===== src/rtl/jstk2_spi_master.sv =====
// jstk2_spi_master: SPI mode-0 master that polls a PmodJSTK2 joystick.
//
// Each transaction sends {0x84, R, G, B, 0x00} MSB first while collecting five reply bytes.
// The reply bytes are decoded into x_pos/y_pos/button, which are all written on the same edge
// as a one-cycle data_valid pulse.
//
// Timing, in CLK cycles:
//   - SS is low from the edge that leaves IDLE to the edge that leaves DONE.
//     That is SS_SETUP + 80*CLK_HALF + 4*BYTE_GAP + 1 cycles. This is one less than the nominal
//     count, which also includes the IDLE exit cycle.
//   - busy covers exactly the same window as SS low.
//   - data_valid pulses in the first IDLE cycle, together with SS high.
//   - The first SCLK rise comes SS_SETUP + CLK_HALF cycles after SS falls.
//   - SS stays high for exactly POLL_CYCLES cycles between transactions.
//
// Parameter minimums: CLK_HALF, SS_SETUP, BYTE_GAP and POLL_CYCLES must all be at least 1.
module jstk2_spi_master #(
    parameter int unsigned CLK_HALF    = 12,
    parameter int unsigned SS_SETUP    = 180,
    parameter int unsigned BYTE_GAP    = 120,
    parameter int unsigned POLL_CYCLES = 120000
) (
    input  logic        CLK,
    input  logic        RST,
    input  logic [23:0] color,
    input  logic        MISO,
    output logic        SS,
    output logic        SCLK,
    output logic        MOSI,
    output logic [9:0]  x_pos,
    output logic [9:0]  y_pos,
    output logic [1:0]  button,
    output logic        data_valid,
    output logic        busy
);

    localparam int unsigned PollW  = (POLL_CYCLES > 1) ? $clog2(POLL_CYCLES) : 1;
    localparam int unsigned CntMax = (SS_SETUP > CLK_HALF) ?
                                     ((SS_SETUP > BYTE_GAP) ? SS_SETUP : BYTE_GAP) :
                                     ((CLK_HALF > BYTE_GAP) ? CLK_HALF : BYTE_GAP);
    localparam int unsigned CntW   = $clog2(CntMax + 1);

    localparam logic [PollW-1:0] PollLast  = PollW'(POLL_CYCLES - 1);
    localparam logic [CntW-1:0]  SetupLast = CntW'(SS_SETUP - 1);
    localparam logic [CntW-1:0]  HalfLast  = CntW'(CLK_HALF - 1);
    localparam logic [CntW-1:0]  GapLast   = CntW'(BYTE_GAP - 1);

    typedef enum logic [2:0] {
        StIdle,
        StSetup,
        StShift,
        StGap,
        StDone
    } state_e;

    state_e            state_q, state_d;
    logic [PollW-1:0]  poll_q, poll_d;
    logic [CntW-1:0]   cnt_q, cnt_d;
    logic [2:0]        bit_q, bit_d;
    logic [2:0]        byte_q, byte_d;
    logic [39:0]       tx_q, tx_d;
    logic [7:0]        rx_sh_q, rx_sh_d;
    logic [7:0]        rx0_q, rx0_d;
    logic [1:0]        rx1_q, rx1_d;
    logic [7:0]        rx2_q, rx2_d;
    logic [1:0]        rx3_q, rx3_d;
    logic [1:0]        rx4_q, rx4_d;
    logic              ss_q, ss_d;
    logic              sclk_q, sclk_d;
    logic              mosi_q, mosi_d;
    logic [9:0]        x_q, x_d;
    logic [9:0]        y_q, y_d;
    logic [1:0]        btn_q, btn_d;
    logic              valid_q, valid_d;
    logic              busy_q, busy_d;

    // Next-state logic: the sequencer, the SCLK phase counter and both shift registers.
    always_comb begin
        state_d = state_q;
        poll_d  = poll_q;
        cnt_d   = cnt_q;
        bit_d   = bit_q;
        byte_d  = byte_q;
        tx_d    = tx_q;
        rx_sh_d = rx_sh_q;
        rx0_d   = rx0_q;
        rx1_d   = rx1_q;
        rx2_d   = rx2_q;
        rx3_d   = rx3_q;
        rx4_d   = rx4_q;
        ss_d    = ss_q;
        sclk_d  = sclk_q;
        mosi_d  = mosi_q;
        x_d     = x_q;
        y_d     = y_q;
        btn_d   = btn_q;
        valid_d = 1'b0;
        busy_d  = busy_q;

        case (state_q)
            StIdle: begin
                if (poll_q == PollLast) begin
                    poll_d  = '0;
                    // color is captured only here, so later changes wait for the next frame.
                    tx_d    = {8'h84, color, 8'h00};
                    ss_d    = 1'b0;
                    busy_d  = 1'b1;
                    cnt_d   = '0;
                    bit_d   = '0;
                    byte_d  = '0;
                    state_d = StSetup;
                end else begin
                    poll_d = poll_q + PollW'(1);
                end
            end

            StSetup: begin
                if (cnt_q == SetupLast) begin
                    cnt_d   = '0;
                    mosi_d  = tx_q[39];
                    state_d = StShift;
                end else begin
                    cnt_d = cnt_q + CntW'(1);
                end
            end

            StShift: begin
                if (cnt_q != HalfLast) begin
                    cnt_d = cnt_q + CntW'(1);
                end else begin
                    cnt_d  = '0;
                    sclk_d = ~sclk_q;
                    if (!sclk_q) begin
                        // Rising edge: MISO has been stable since the previous falling edge.
                        rx_sh_d = {rx_sh_q[6:0], MISO};
                    end else begin
                        // Falling edge: advance MOSI. Across a byte boundary this already
                        // presents the next byte's MSB for the gap.
                        tx_d   = {tx_q[38:0], 1'b0};
                        mosi_d = tx_q[38];
                        bit_d  = bit_q + 3'd1;
                        if (bit_q == 3'd7) begin
                            case (byte_q)
                                3'd0:    rx0_d = rx_sh_q;
                                3'd1:    rx1_d = rx_sh_q[1:0];
                                3'd2:    rx2_d = rx_sh_q;
                                3'd3:    rx3_d = rx_sh_q[1:0];
                                default: rx4_d = rx_sh_q[1:0];
                            endcase
                            byte_d  = byte_q + 3'd1;
                            state_d = (byte_q == 3'd4) ? StDone : StGap;
                        end
                    end
                end
            end

            StGap: begin
                if (cnt_q == GapLast) begin
                    cnt_d   = '0;
                    state_d = StShift;
                end else begin
                    cnt_d = cnt_q + CntW'(1);
                end
            end

            StDone: begin
                x_d     = {rx1_q, rx0_q};
                y_d     = {rx3_q, rx2_q};
                btn_d   = rx4_q;
                valid_d = 1'b1;
                ss_d    = 1'b1;
                mosi_d  = 1'b0;
                busy_d  = 1'b0;
                state_d = StIdle;
            end

            default: begin
                state_d = StIdle;
            end
        endcase
    end

    // State and output registers. Reset also clears partial reply bytes mid-frame.
    always_ff @(posedge CLK) begin
        if (RST) begin
            state_q <= StIdle;
            poll_q  <= '0;
            cnt_q   <= '0;
            bit_q   <= '0;
            byte_q  <= '0;
            tx_q    <= '0;
            rx_sh_q <= '0;
            rx0_q   <= '0;
            rx1_q   <= '0;
            rx2_q   <= '0;
            rx3_q   <= '0;
            rx4_q   <= '0;
            ss_q    <= 1'b1;
            sclk_q  <= 1'b0;
            mosi_q  <= 1'b0;
            x_q     <= '0;
            y_q     <= '0;
            btn_q   <= '0;
            valid_q <= 1'b0;
            busy_q  <= 1'b0;
        end else begin
            state_q <= state_d;
            poll_q  <= poll_d;
            cnt_q   <= cnt_d;
            bit_q   <= bit_d;
            byte_q  <= byte_d;
            tx_q    <= tx_d;
            rx_sh_q <= rx_sh_d;
            rx0_q   <= rx0_d;
            rx1_q   <= rx1_d;
            rx2_q   <= rx2_d;
            rx3_q   <= rx3_d;
            rx4_q   <= rx4_d;
            ss_q    <= ss_d;
            sclk_q  <= sclk_d;
            mosi_q  <= mosi_d;
            x_q     <= x_d;
            y_q     <= y_d;
            btn_q   <= btn_d;
            valid_q <= valid_d;
            busy_q  <= busy_d;
        end
    end

    assign SS         = ss_q;
    assign SCLK       = sclk_q;
    assign MOSI       = mosi_q;
    assign x_pos      = x_q;
    assign y_pos      = y_q;
    assign button     = btn_q;
    assign data_valid = valid_q;
    assign busy       = busy_q;

endmodule


===== config.mk =====
export PLATFORM = ihp-sg13g2
export DESIGN_NAME = jstk2_spi_master
export DESIGN_NICKNAME = d
export VERILOG_FILES = /design/src/rtl/jstk2_spi_master.sv
export SDC_FILE = /design/constraint.sdc
export NUM_CORES = 1
export LEC_CHECK = 0
export BUFFER_PORTS_ARGS = -buffer_cell sg13g2_buf_2
export CAP_MARGIN = 30
export CORE_MARGIN = 17
export CORE_UTILIZATION = 35
export CTS_BUF_LIST = sg13g2_buf_4 sg13g2_buf_8
export DETAILED_ROUTE_END_ITERATION = 8
export PLACE_DENSITY = 0.59
export REMOVE_ABC_BUFFERS = 1
export SLEW_MARGIN = 30
export SYNTH_ARGS = -nofsm -noshare
export SYNTH_HDL_FRONTEND = slang
export SYNTH_SLANG_ARGS = --single-unit

===== constraint.sdc =====
create_clock -name CLK -period 1.5 [get_ports CLK]
set_input_delay 0.15 -clock CLK [delete_from_list [all_inputs] [get_ports CLK]]
set_output_delay 0.15 -clock CLK [all_outputs]
set_load 0.03 [all_outputs]

==> flow_metrics.env, run 1 <==
export IMPL_tightest_slew_ns=0.257
export IMPL_nWellTaps=0
export IMPL_fin_setup_tns_ns=0
export IMPL_criticalPathCategory="reg2reg"
export IMPL_finClkSkew_ns=0.00701
export IMPL_crit_top_cell="nor3_2"
export IMPL_drv_cap=0
export IMPL_synth_cell_type_count=35
export IMPL_syn_area_sq_um=11300
export IMPL_violations="fanout limit"
export IMPL_combPwrFrac_pct=3.6
export IMPL_layout_nets=959
export IMPL_port_buffers=53
export IMPL_antenna_found_initial=0
export IMPL_root_buffer="buf_8"
export IMPL_wl_metal3_um=9100
export IMPL_peakVddDrop_mv=6.32
export IMPL_drt_metal2_wl_um=10300
export IMPL_synth_top_area_cell="dfrbpq_1"
export IMPL_worst_ep_required_time_ns=1.67
export IMPL_arrival_ns=1.57
export IMPL_max_freq_mhz=714
export IMPL_dp_hpwl_um=14700
export IMPL_cts_tree="built"
export IMPL_layout_drive_gt1_share_pct=17.6
export IMPL_syn_area_per_cell_sq_um=17.2
export IMPL_finalHoldViolCount=0
export IMPL_cts_clk_slew_worst_paths_ns=0.02
export IMPL_drc=0
export IMPL_crit_buf_inv=2
export IMPL_ctsHoldBuffers=0
export IMPL_core_area_sq_um=31900
export IMPL_htree_levels=5
export IMPL_vias_per_cell=5.35
export IMPL_path_max_fanout=7
export IMPL_synth_flop_cell="dfrbpq_1"
export IMPL_antenna_left=0
export IMPL_drv_fanout=1
export IMPL_cp_start_kind="flip-flop"
export IMPL_ys_top_cells_by_area="dfrbpq_1, nor2_1, a21oi_1"
export IMPL_power_leakage_nw=1170
export IMPL_diodes=0
export IMPL_finalMaxSlewViolations=0
export IMPL_io_pins=54
export IMPL_ys_ff_latch=123
export IMPL_grt_max_degree=17
export IMPL_outcome="complete, but fails checks"
export IMPL_drt_total_wl_um=19700
export IMPL_numCtsBuffers=49
export IMPL_crit_path_end_kind="flip-flop"
export IMPL_clockBufferDepth=3
export IMPL_path_cells="nor2b_2, nand4_1, nor3_2, buf_1, a21o_2, buf_4, nor2_1, nor3_2"
export IMPL_pwr_share_seq_pct=54.3
export IMPL_initial_core_util_pct=35.6
export IMPL_max_slew_margin_pct=89.8
export IMPL_drt_pass1_iterations=4
export IMPL_post_route_period_util_pct=93.4
export IMPL_synth_cells=658
export IMPL_p_int_mw=6.99
export IMPL_yosys_area_top_type_share_pct=53.1
export IMPL_p_total_mw=8.31
export IMPL_powerDensity_nw_per_um2=586
export IMPL_synthToLayoutAreaGrowth_pct=25.0
export IMPL_die_w_um=214
export IMPL_setup_viol=0
export IMPL_place_gp_congestion=0.483
export IMPL_num_vias=5004
export IMPL_insertion_delay_ns=0.30
export IMPL_num_rows=47
export IMPL_pwr_share_clk_pct=42.1
export IMPL_period_minus_slack_ns=1.40
export IMPL_grt_pass1_wl_um=31900
export IMPL_die_h_um=214
export IMPL_route_metal4_wl_um=261
export IMPL_holdCritPathClass="in2reg"
export IMPL_critPathTopFamily="simple AND/OR/NAND/NOR gates"
export IMPL_netSwitchingPower_mw=1.32
export IMPL_drt_first_iter_violations=217
export IMPL_max_stage_delay_ns=0.22
export IMPL_ys_warn_count=1
export IMPL_gr_total_overflow=0
export IMPL_routedWlPerCell_um=21.1
export IMPL_yosysSeqAreaShare_pct=53.1
export IMPL_p_sw_share_pct=15.9
export IMPL_cts_sinks=123
export IMPL_grt_pass1_vias=5249
export IMPL_crit_slowest_cell="nor3_2"
export IMPL_dieArea_sq_um=45800
export IMPL_grt_usage_pct=5.99
[synth_stat cells (all sizes together), types with 15 or more instances]
| master | n |
|---|---|
| dfrbpq | 123 |
| nor2 | 89 |
| nand2 | 60 |
| a21oi | 54 |
| buf | 54 |
| nor3 | 39 |
| inv | 38 |
| a22oi | 34 |
| mux2 | 24 |
| o21ai | 24 |
| nand2b | 20 |
| nand4 | 15 |
[sequential cells by signal (all words and copies together) (netlist names), 8 cells and up]
name / count
y_pos: 10
x_pos: 10
rx0_q: 8
rx2_q: 8
tx_q: 32
cnt_q: 8
rx_sh_q: 8
poll_q: 17
[cells in the final DEF, fill, tap and decap left out]
cell | Yosys | final
nand4_1 | 15 | 15
a22oi_1 | 34 | 34
nand3_1 | 13 | 13
nor3_2 | 25 | 27
nor2_2 | 3 | 3
buf_2 | 10 | 64
a21oi_2 | 2 | 2
a221oi_1 | 4 | 4
dfrbpq_2 | 0 | 3
or4_1 | 1 | 1
nand2b_1 | 20 | 20
xnor2_1 | 6 | 6
dfrbpq_1 | 123 | 120
o21ai_1 | 24 | 24
or3_1 | 1 | 1
tiehi | 1 | 123
a21oi_1 | 52 | 52
inv_1 | 38 | 43
and3_1 | 5 | 5
xor2_1 | 9 | 9
nor3_1 | 14 | 12
buf_4 | 11 | 4
nor4_2 | 2 | 3
and4_1 | 4 | 4
nor2b_1 | 12 | 9
buf_1 | 26 | 81
and2_1 | 13 | 13
nand2_1 | 60 | 60
nor4_1 | 4 | 3
nand3b_1 | 4 | 4
buf_8 | 5 | 55
nor2b_2 | 0 | 3
nor2_1 | 86 | 86
a21o_2 | 0 | 1
or2_1 | 4 | 4
mux2_1 | 24 | 24
[worst paths after layout]
check | start | endpoint | slack [ns] | cells after the start
max reg2reg | poll_q[10]$_SDFFE_PP0P_ | tx_q[22]$_SDFFE_PP0P_ | 0.1 | 8
max | poll_q[10]$_SDFFE_PP0P_ | tx_q[22]$_SDFFE_PP0P_ | 0.1 | 8
min reg2reg | SS$_SDFFE_PP1P_ | SS$_SDFFE_PP1P_ | 0.30 | 2
min | color[0] | tx_q[8]$_SDFFE_PP0P_ | 0.03 | 3
[cell type report]
class	instances	area, sq um
fill	1971	17700
sequential	123	6030
clock inverter	5	27.2
tie	123	893
inverter	38	207
clock buffer	49	1160
timing repair buffer	155	1370
multi-input combinational	442	4490
[power groups by stage]
stage	Clock, mW	Combinational [mW]	Sequential [mW]
3_3_place_gp	0	0.294	4.54
2_1_floorplan	0	0.149	4.55
5_1_grt	3.73	0.339	4.51
3_5_place_dp	0	0.295	4.54
6_report	3.50	0.299	4.51
4_1_cts	3.56	0.297	4.51
[what timing repair did]
item                       CTS  global route
setup endpoints to repair    2            60
gates resized for setup      1            19
pin swaps                    0             6
setup buffers                0            10
hold endpoints to repair     0             0
[per-layer routing]
| layer | up-vias | global-route usage (%) | part of all wire [%] |
|---|---|---|---|
| Metal1 | 2768 | - | - |
| Metal2 | 2172 | 14.1 | 52 |
| Metal3 | 62 | 10.2 | 46 |
| Metal4 | 2 | 0.0193 | 1.3 |
| Metal5 | - | 0 | 0.035 |
[per-stage QoR]
step                      std cells  util, %  worst slack (ns)  hold slack (ns)  instance area [sq um]
after floorplan                 726        -            -0.324            0.203                  11600
after global placement          871     40.1           0.00667            0.291                  12800
after detailed placement        871     40.1            0.0118            0.292                  12800
after CTS                       925     43.8            0.0563          0.00494                  14000
after global routing            935     44.4           -0.0285           0.0125                  14200
final                           935     44.4            0.0992           0.0329                  14200
[worst min-delay path, cell delays in order]
cell and delay [ns]:
buf_2 0.06, nand2_1 0.03, a21oi_1 0.05
[logic make-up after synthesis]
| family | after synthesis | synth area share (%) |
|---|---|---|
| AND/OR/NAND/NOR | 286 | 23.3 |
| buffers and inverters | 92 | 7.54 |
| AO/OA/AOI/OAI | 117 | 10.2 |
| multiplexers | 24 | 3.84 |
| flip-flops | 123 | 53.1 |
| XOR/XNOR | 15 | 1.92 |
| other | 1 | 0.0640 |
Power figures use the tool's default switching activity.
==> inputs of run 2 (changes only) <==
--- a/config.mk
+++ b/config.mk
@@ -13,6 +13,7 @@
 export DETAILED_ROUTE_END_ITERATION = 8
 export PLACE_DENSITY = 0.59
 export REMOVE_ABC_BUFFERS = 1
+export SETUP_SLACK_MARGIN = 0.15
 export SLEW_MARGIN = 30
 export SYNTH_ARGS = -nofsm -noshare
 export SYNTH_HDL_FRONTEND = slang
==> run 2 against run 1 <==
The flow still finishes with violations (fanout limit). Sequential power hardly changed. Register-to-register slack better by 0.08 ns. Critical endpoint is now rx2_q[6]$_SDFFE_PP0P_. First-iteration DRC count is 21% lower.
==> flow_metrics.env, run 2 (synthesized netlist as in run 1, its figures left out) <==
export IMPL_vias_per_cell=5.26
export IMPL_violations="fanout limit"
export IMPL_die_w_um=214
export IMPL_antenna_left=0
export IMPL_worst_ep_required_time_ns=1.67
export IMPL_r2r_end="rx2_q[6]$_SDFFE_PP0P_"
export IMPL_place_gp_congestion=0.483
export IMPL_place_inst=871
export IMPL_finalMaxSlewViolations=0
export IMPL_mostFrequentLayoutCell="tiehi"
export IMPL_gr_total_overflow=0
export IMPL_grt_pass1_vias=5265
export IMPL_routedWlPerCell_um=21.0
export IMPL_post_route_period_util_pct=87.8
export IMPL_numCtsBuffers=49
export IMPL_port_buffers=53
export IMPL_core_area_sq_um=31900
export IMPL_max_freq_mhz=759
export IMPL_outcome="complete, but fails checks"
export IMPL_grt_usage_pct=6.02
export IMPL_io_pins=54
export IMPL_nWellTaps=0
export IMPL_path_max_fanout=7
export IMPL_final_cell_mix="tiehi, dfrbpq_1, buf_1, buf_2, buf_8"
export IMPL_powerDensity_nw_per_um2=562
export IMPL_placed_area_sq_um=12800
export IMPL_critical_path_startpoint="cnt_q[1]$_SDFFE_PP0P_"
export IMPL_grt_pass1_wl_um=32100
export IMPL_netSwitchingPower_mw=1.32
export IMPL_layout_drive_gt1_share_pct=26.0
export IMPL_die_h_um=214
export IMPL_insertion_delay_ns=0.30
export IMPL_final_fill_count=1922
export IMPL_drc=0
export IMPL_tightest_slew_ns=0.245
export IMPL_largest_register_ffs=32
export IMPL_grt_use_metal2_pct=14.2
export IMPL_criticalPathCategory="reg2reg"
export IMPL_pwr_share_clk_pct=41.9
export IMPL_drv_cap=0
export IMPL_period_minus_slack_ns=1.32
export IMPL_final_area_sq_um=14800
export IMPL_dp_slack_ns=0.0118
export IMPL_grt_max_degree=17
export IMPL_num_rows=47
export IMPL_drt_first_iter_violations=172
export IMPL_grt_busiest_layer="Metal2"
export IMPL_peakVddDrop_mv=6.30
export IMPL_reg2reg_depth=8
export IMPL_setup_viol=0
export IMPL_dp_hpwl_um=14700
export IMPL_dieArea_sq_um=45800
export IMPL_setup_ws_ns=0.182
export IMPL_pwr_share_seq_pct=54.2
export IMPL_htree_levels=5
export IMPL_drt_total_wl_um=20300
export IMPL_holdWs_ns=0.0377
export IMPL_cp_start_kind="flip-flop"
export IMPL_initial_core_util_pct=35.6
export IMPL_diodes=0
export IMPL_num_vias=5065
export IMPL_holdCritPathClass="in2reg"
export IMPL_cts_tree="built"
export IMPL_largestRegisters="tx_q (32), poll_q (17)"
export IMPL_metal4_usage_pct=0.0193
export IMPL_clockBufferDepth=3
export IMPL_use_metal3_pct=10.3
export IMPL_finalHoldViolCount=0
export IMPL_layout_nets=987
export IMPL_p_sw_share_pct=15.8
export IMPL_cts_sinks=123
export IMPL_p_int_mw=7.00
export IMPL_fin_setup_tns_ns=0
export IMPL_combPwrFrac_pct=3.9
export IMPL_regToRegSetupSlack_ns=0.18
export IMPL_power_leakage_nw=1140
export IMPL_crit_path_end_kind="flip-flop"
export IMPL_antenna_found_initial=0
export IMPL_arrival_ns=1.49
export IMPL_root_buffer="buf_8"
export IMPL_max_slew_margin_pct=90.2
export IMPL_critPathCapture="rx2_q[6]$_SDFFE_PP0P_"
export IMPL_stdcell_count=963
export IMPL_cts_clk_slew_worst_paths_ns=0.02
export IMPL_synthToLayoutAreaGrowth_pct=30.6
export IMPL_r2r_start="cnt_q[1]$_SDFFE_PP0P_"
export IMPL_largest_register="tx_q"
export IMPL_drv_fanout=1
export IMPL_rsz0062_at_grt="true"
export IMPL_drt_pass1_iterations=4
export IMPL_finClkSkew_ns=0.00650
==> run 2: layer usage <==
metal,vias to the layer above,wire (um)
Metal5,-,14
Metal4,2,277
Metal3,57,9290
Metal2,2182,10700
Metal1,2824,-
==> run 2: power groups by stage <==
| stage | clock network, mW | registers [mW] | logic [mW] |
|---|---|---|---|
| 2_1_floorplan | 0 | 4.55 | 0.149 |
| 3_3_place_gp | 0 | 4.54 | 0.294 |
| 3_5_place_dp | 0 | 4.54 | 0.295 |
| 4_1_cts | 3.56 | 4.51 | 0.297 |
| 5_1_grt | 3.73 | 4.51 | 0.365 |
| 6_report | 3.49 | 4.51 | 0.323 |
==> run 2: final cells by class <==
class	instances	area [sq um]	share of cell area (%)
Clock inverter	5	27.2	0.184
Inverter	38	207	1.40
Tie cell	123	893	6.03
Multi-Input combinational cell	442	4730	31.9
Clock buffer	49	1160	7.80
Sequential cell	123	6040	40.8
Timing Repair Buffer	183	1770	11.9
==> run 2: worst min-delay path by stage <==
stage | slack [ns] | from | end | depth (start not counted)
floorplan | 0.20 | RST | SCLK$_SDFFE_PP0P_ | 1
global placement | 0.29 | tx_q[33]$_SDFFE_PP0P_ | tx_q[34]$_SDFFE_PP0P_ | 2
detailed placement | 0.29 | rx0_q[7]$_SDFFE_PP0P_ | x_pos[7]$_SDFFE_PP0P_ | 2
global route | 0.01 | color[0] | tx_q[8]$_SDFFE_PP0P_ | 3
CTS | 0.005 | color[0] | tx_q[8]$_SDFFE_PP0P_ | 3
finish | 0.04 | color[0] | tx_q[8]$_SDFFE_PP0P_ | 3
==> run 2: timing repair <==
action | 4_1_cts | 5_1_grt
setup endpoints to repair | 72 | 97
setup buffers | 7 | 31
pin swaps | 6 | 65
resized for setup | 16 | 99
hold buffers | 0 | 0
==> run 2: stage by stage <==
stage          utilization [%]  total power, mW
2_1_floorplan                -             4.70
3_3_place_gp              40.1             4.84
3_5_place_dp              40.1             4.84
4_1_cts                   44.3             8.37
5_1_grt                   46.5             8.60
6_report                  46.5             8.32
==> run 2: critical path: stages (launching register included) <==
cell and delay [ns]:
dfrbpq_2 0.19, and2_1 0.11, and4_2 0.23, nand4_1 0.10
buf_2 0.12, nor3_2 0.16, buf_2 0.15, nand2_1 0.06
a21oi_1 0.07
==> inputs of run 3 (changes only) <==
--- a/config.mk
+++ b/config.mk
@@ -10,6 +10,7 @@
 export CORE_MARGIN = 17
 export CORE_UTILIZATION = 35
 export CTS_BUF_LIST = sg13g2_buf_4 sg13g2_buf_8
+export CTS_CLUSTER_DIAMETER = 50
 export DETAILED_ROUTE_END_ITERATION = 8
 export PLACE_DENSITY = 0.59
 export REMOVE_ABC_BUFFERS = 1
==> constraint.sdc (replaced) <==
create_clock -name CLK -period 1.45 [get_ports CLK]
set_input_delay 0.145 -clock CLK [delete_from_list [all_inputs] [get_ports CLK]]
set_output_delay 0.145 -clock CLK [all_outputs]
set_load 0.03 [all_outputs]
==> run 3 against run 2 <==
The flow still finishes with violations (fanout limit). Sequential share of layout area fell by 0.19 points. Combinational power grew 8.0%. Maximum frequency rose by 1.5%. Via count fell by 1.5%. Non-clock buffer count increased by 3. Power grew 3.6%. Cell area up 0.43%. Flip-flop and latch count stayed put. Highest routed layer is now Metal4.
==> flow_metrics.env, run 3 (synthesized netlist as in run 1, its figures left out) <==
export IMPL_grt_max_degree=17
export IMPL_multiInputGateArea_sq_um=4700
export IMPL_final_area_sq_um=14900
export IMPL_placed_area_sq_um=12900
export IMPL_max_slew_margin_pct=90.6
export IMPL_powerDensity_nw_per_um2=580
export IMPL_crit_slowest_cell="and4_2"
export IMPL_num_vias=4991
export IMPL_max_freq_mhz=771
export IMPL_criticalPathCategory="reg2reg"
export IMPL_die_h_um=214
export IMPL_regArea_sq_um=6040
export IMPL_arrival_ns=1.48
export IMPL_finalMaxSlewViolations=0
export IMPL_dp_hpwl_um=14300
export IMPL_drc=0
export IMPL_insertion_delay_ns=0.30
export IMPL_vias_per_cell=5.17
export IMPL_power_leakage_nw=1150
export IMPL_cts_clk_slew_worst_paths_ns=0.02
export IMPL_final_fill_count=1899
export IMPL_outcome="complete, but fails checks"
export IMPL_finalHoldViolCount=0
export IMPL_drv_cap=0
export IMPL_drv_fanout=1
export IMPL_core_area_sq_um=31900
export IMPL_finClkSkew_ns=0.00724
export IMPL_final_cell_mix="tiehi, dfrbpq_1, buf_1, buf_2, nor2_1"
export IMPL_worst_ep_required_time_ns=1.63
export IMPL_root_buffer="buf_8"
export IMPL_p_total_mw=8.62
export IMPL_setup_viol=0
export IMPL_crit_path_end_kind="flip-flop"
export IMPL_holdCritPathClass="in2reg"
export IMPL_cp_start_kind="flip-flop"
export IMPL_die_w_um=214
export IMPL_dieArea_sq_um=45800
export IMPL_grt_pass1_wl_um=31500
export IMPL_largest_register="tx_q"
export IMPL_grt_usage_pct=5.85
export IMPL_violations="fanout limit"
export IMPL_metal4_usage_pct=0
export IMPL_nWellTaps=0
export IMPL_period_minus_slack_ns=1.30
export IMPL_antenna_left=0
export IMPL_peakVddDrop_mv=7.40
export IMPL_max_stage_delay_ns=0.22
export IMPL_post_route_period_util_pct=89.5
export IMPL_hp_start="color[0]"
export IMPL_setup_ws_ns=0.152
export IMPL_io_pins=54
export IMPL_gr_total_overflow=0
export IMPL_initial_core_util_pct=35.6
export IMPL_rsz0062_at_grt="true"
export IMPL_routedWlPerCell_um=20.6
export IMPL_port_buffers=53
export IMPL_dp_slack_ns=-0.00709
export IMPL_antenna_found_initial=0
export IMPL_grt_use_metal2_pct=13.8
export IMPL_cts_tree="built"
export IMPL_drt_first_iter_violations=284
export IMPL_synthToLayoutAreaGrowth_pct=31.2
export IMPL_path_cells="nor2b_2, and4_2, nand4_1, buf_4, buf_8, nor2b_2, buf_2, nand2b_1, a21oi_2"
export IMPL_largestRegisters="tx_q (32), poll_q (17)"
export IMPL_tightest_slew_ns=0.235
export IMPL_htree_levels=5
export IMPL_layout_drive_gt1_share_pct=25.7
export IMPL_numCtsBuffers=49
export IMPL_cts_sinks=123
export IMPL_clockBufferDepth=3
export IMPL_place_gp_congestion=0.488
export IMPL_mostFrequentLayoutCell="tiehi"
export IMPL_crit_top_cell="nor2b_2"
export IMPL_grt_pass1_vias=5195
export IMPL_use_metal3_pct=9.96
export IMPL_drt_total_wl_um=19900
export IMPL_largest_register_ffs=32
export IMPL_layout_nets=990
export IMPL_grt_busiest_layer="Metal2"
export IMPL_critical_path_startpoint="cnt_q[3]$_SDFFE_PP0P_"
export IMPL_drt_pass1_iterations=4
export IMPL_path_max_fanout=4
export IMPL_diodes=0
export IMPL_r2r_start="cnt_q[3]$_SDFFE_PP0P_"
export IMPL_num_rows=47
==> run 3: changes by cell type in the layout (fill, tap and decap cells not counted), sizes merged <==
cell         delta
buf             +2
dlygate4sd3     +1
==> run 3: layer usage <==
metal	part of all wire, %	wire, um	vias up
Metal1	-	-	2824
Metal2	53	10500	2112
Metal3	46	9100	55
Metal4	1.4	280	0
Metal5	0	0	-
==> run 3: path summary, 6_finish.rpt <==
| path | to | slack [ns] | cells after the start |
|---|---|---|---|
| hold reg to reg | busy$_SDFFE_PP0P_ | 0.29 | 2 |
| setup / recovery | rx0_q[0]$_SDFFE_PP0P_ | 0.15 | 9 |
| setup reg to reg | rx0_q[0]$_SDFFE_PP0P_ | 0.15 | 9 |
| hold / removal | tx_q[8]$_SDFFE_PP0P_ | 0.03 | 3 |
==> run 3: where the power goes <==
group / total (mW) / switching, mW / internal, mW
registers: 4.67 / 0.0191 / 4.65
clock network: 3.60 / 1.13 / 2.47
logic: 0.349 / 0.212 / 0.137
total: 8.62 / 1.36 / 7.26
==> run 3: timing repair <==
| item | in CTS | in global routing |
|---|---|---|
| endpoints found under the setup margin | 81 | 97 |
| hold buffers | 0 | 1 |
| endpoints found under the hold margin | 0 | 1 |
| pin swaps | 16 | 68 |
| gates cloned | 0 | 0 |
| gates resized for setup | 16 | 90 |
| setup buffers | 16 | 17 |
==> run 3: per-stage QoR <==
| stage | hold slack, ns | instances | utilization (%) | TNS (ns) |
|---|---|---|---|---|
| floorplan | 0.198 | 726 | - | -9.80 |
| global placement | 0.286 | 878 | 40.3 | 0 |
| detailed placement | 0.292 | 878 | 40.3 | -0.00709 |
| CTS | 0.00456 | 948 | 44.7 | 0 |
| global route | 0.0326 | 966 | 46.6 | 0 |
| finish | 0.0332 | 966 | 46.6 | 0 |
==> run 3: worst max-delay path: cells and delay by family, from the launching register on <==
kind            cells  cell delay (ns)
simple gates        5             0.63
buf+inv             3             0.31
flops               1             0.18
compound gates      1             0.05
==> run 3: area by class of cell <==
cell class,count,area share (%)
Multi-Input combinational cell,442,31.6
Inverter,38,1.39
Tie cell,123,6.00
Timing Repair Buffer,186,12.5
Sequential cell,123,40.6
Clock inverter,5,0.183
Clock buffer,49,7.77
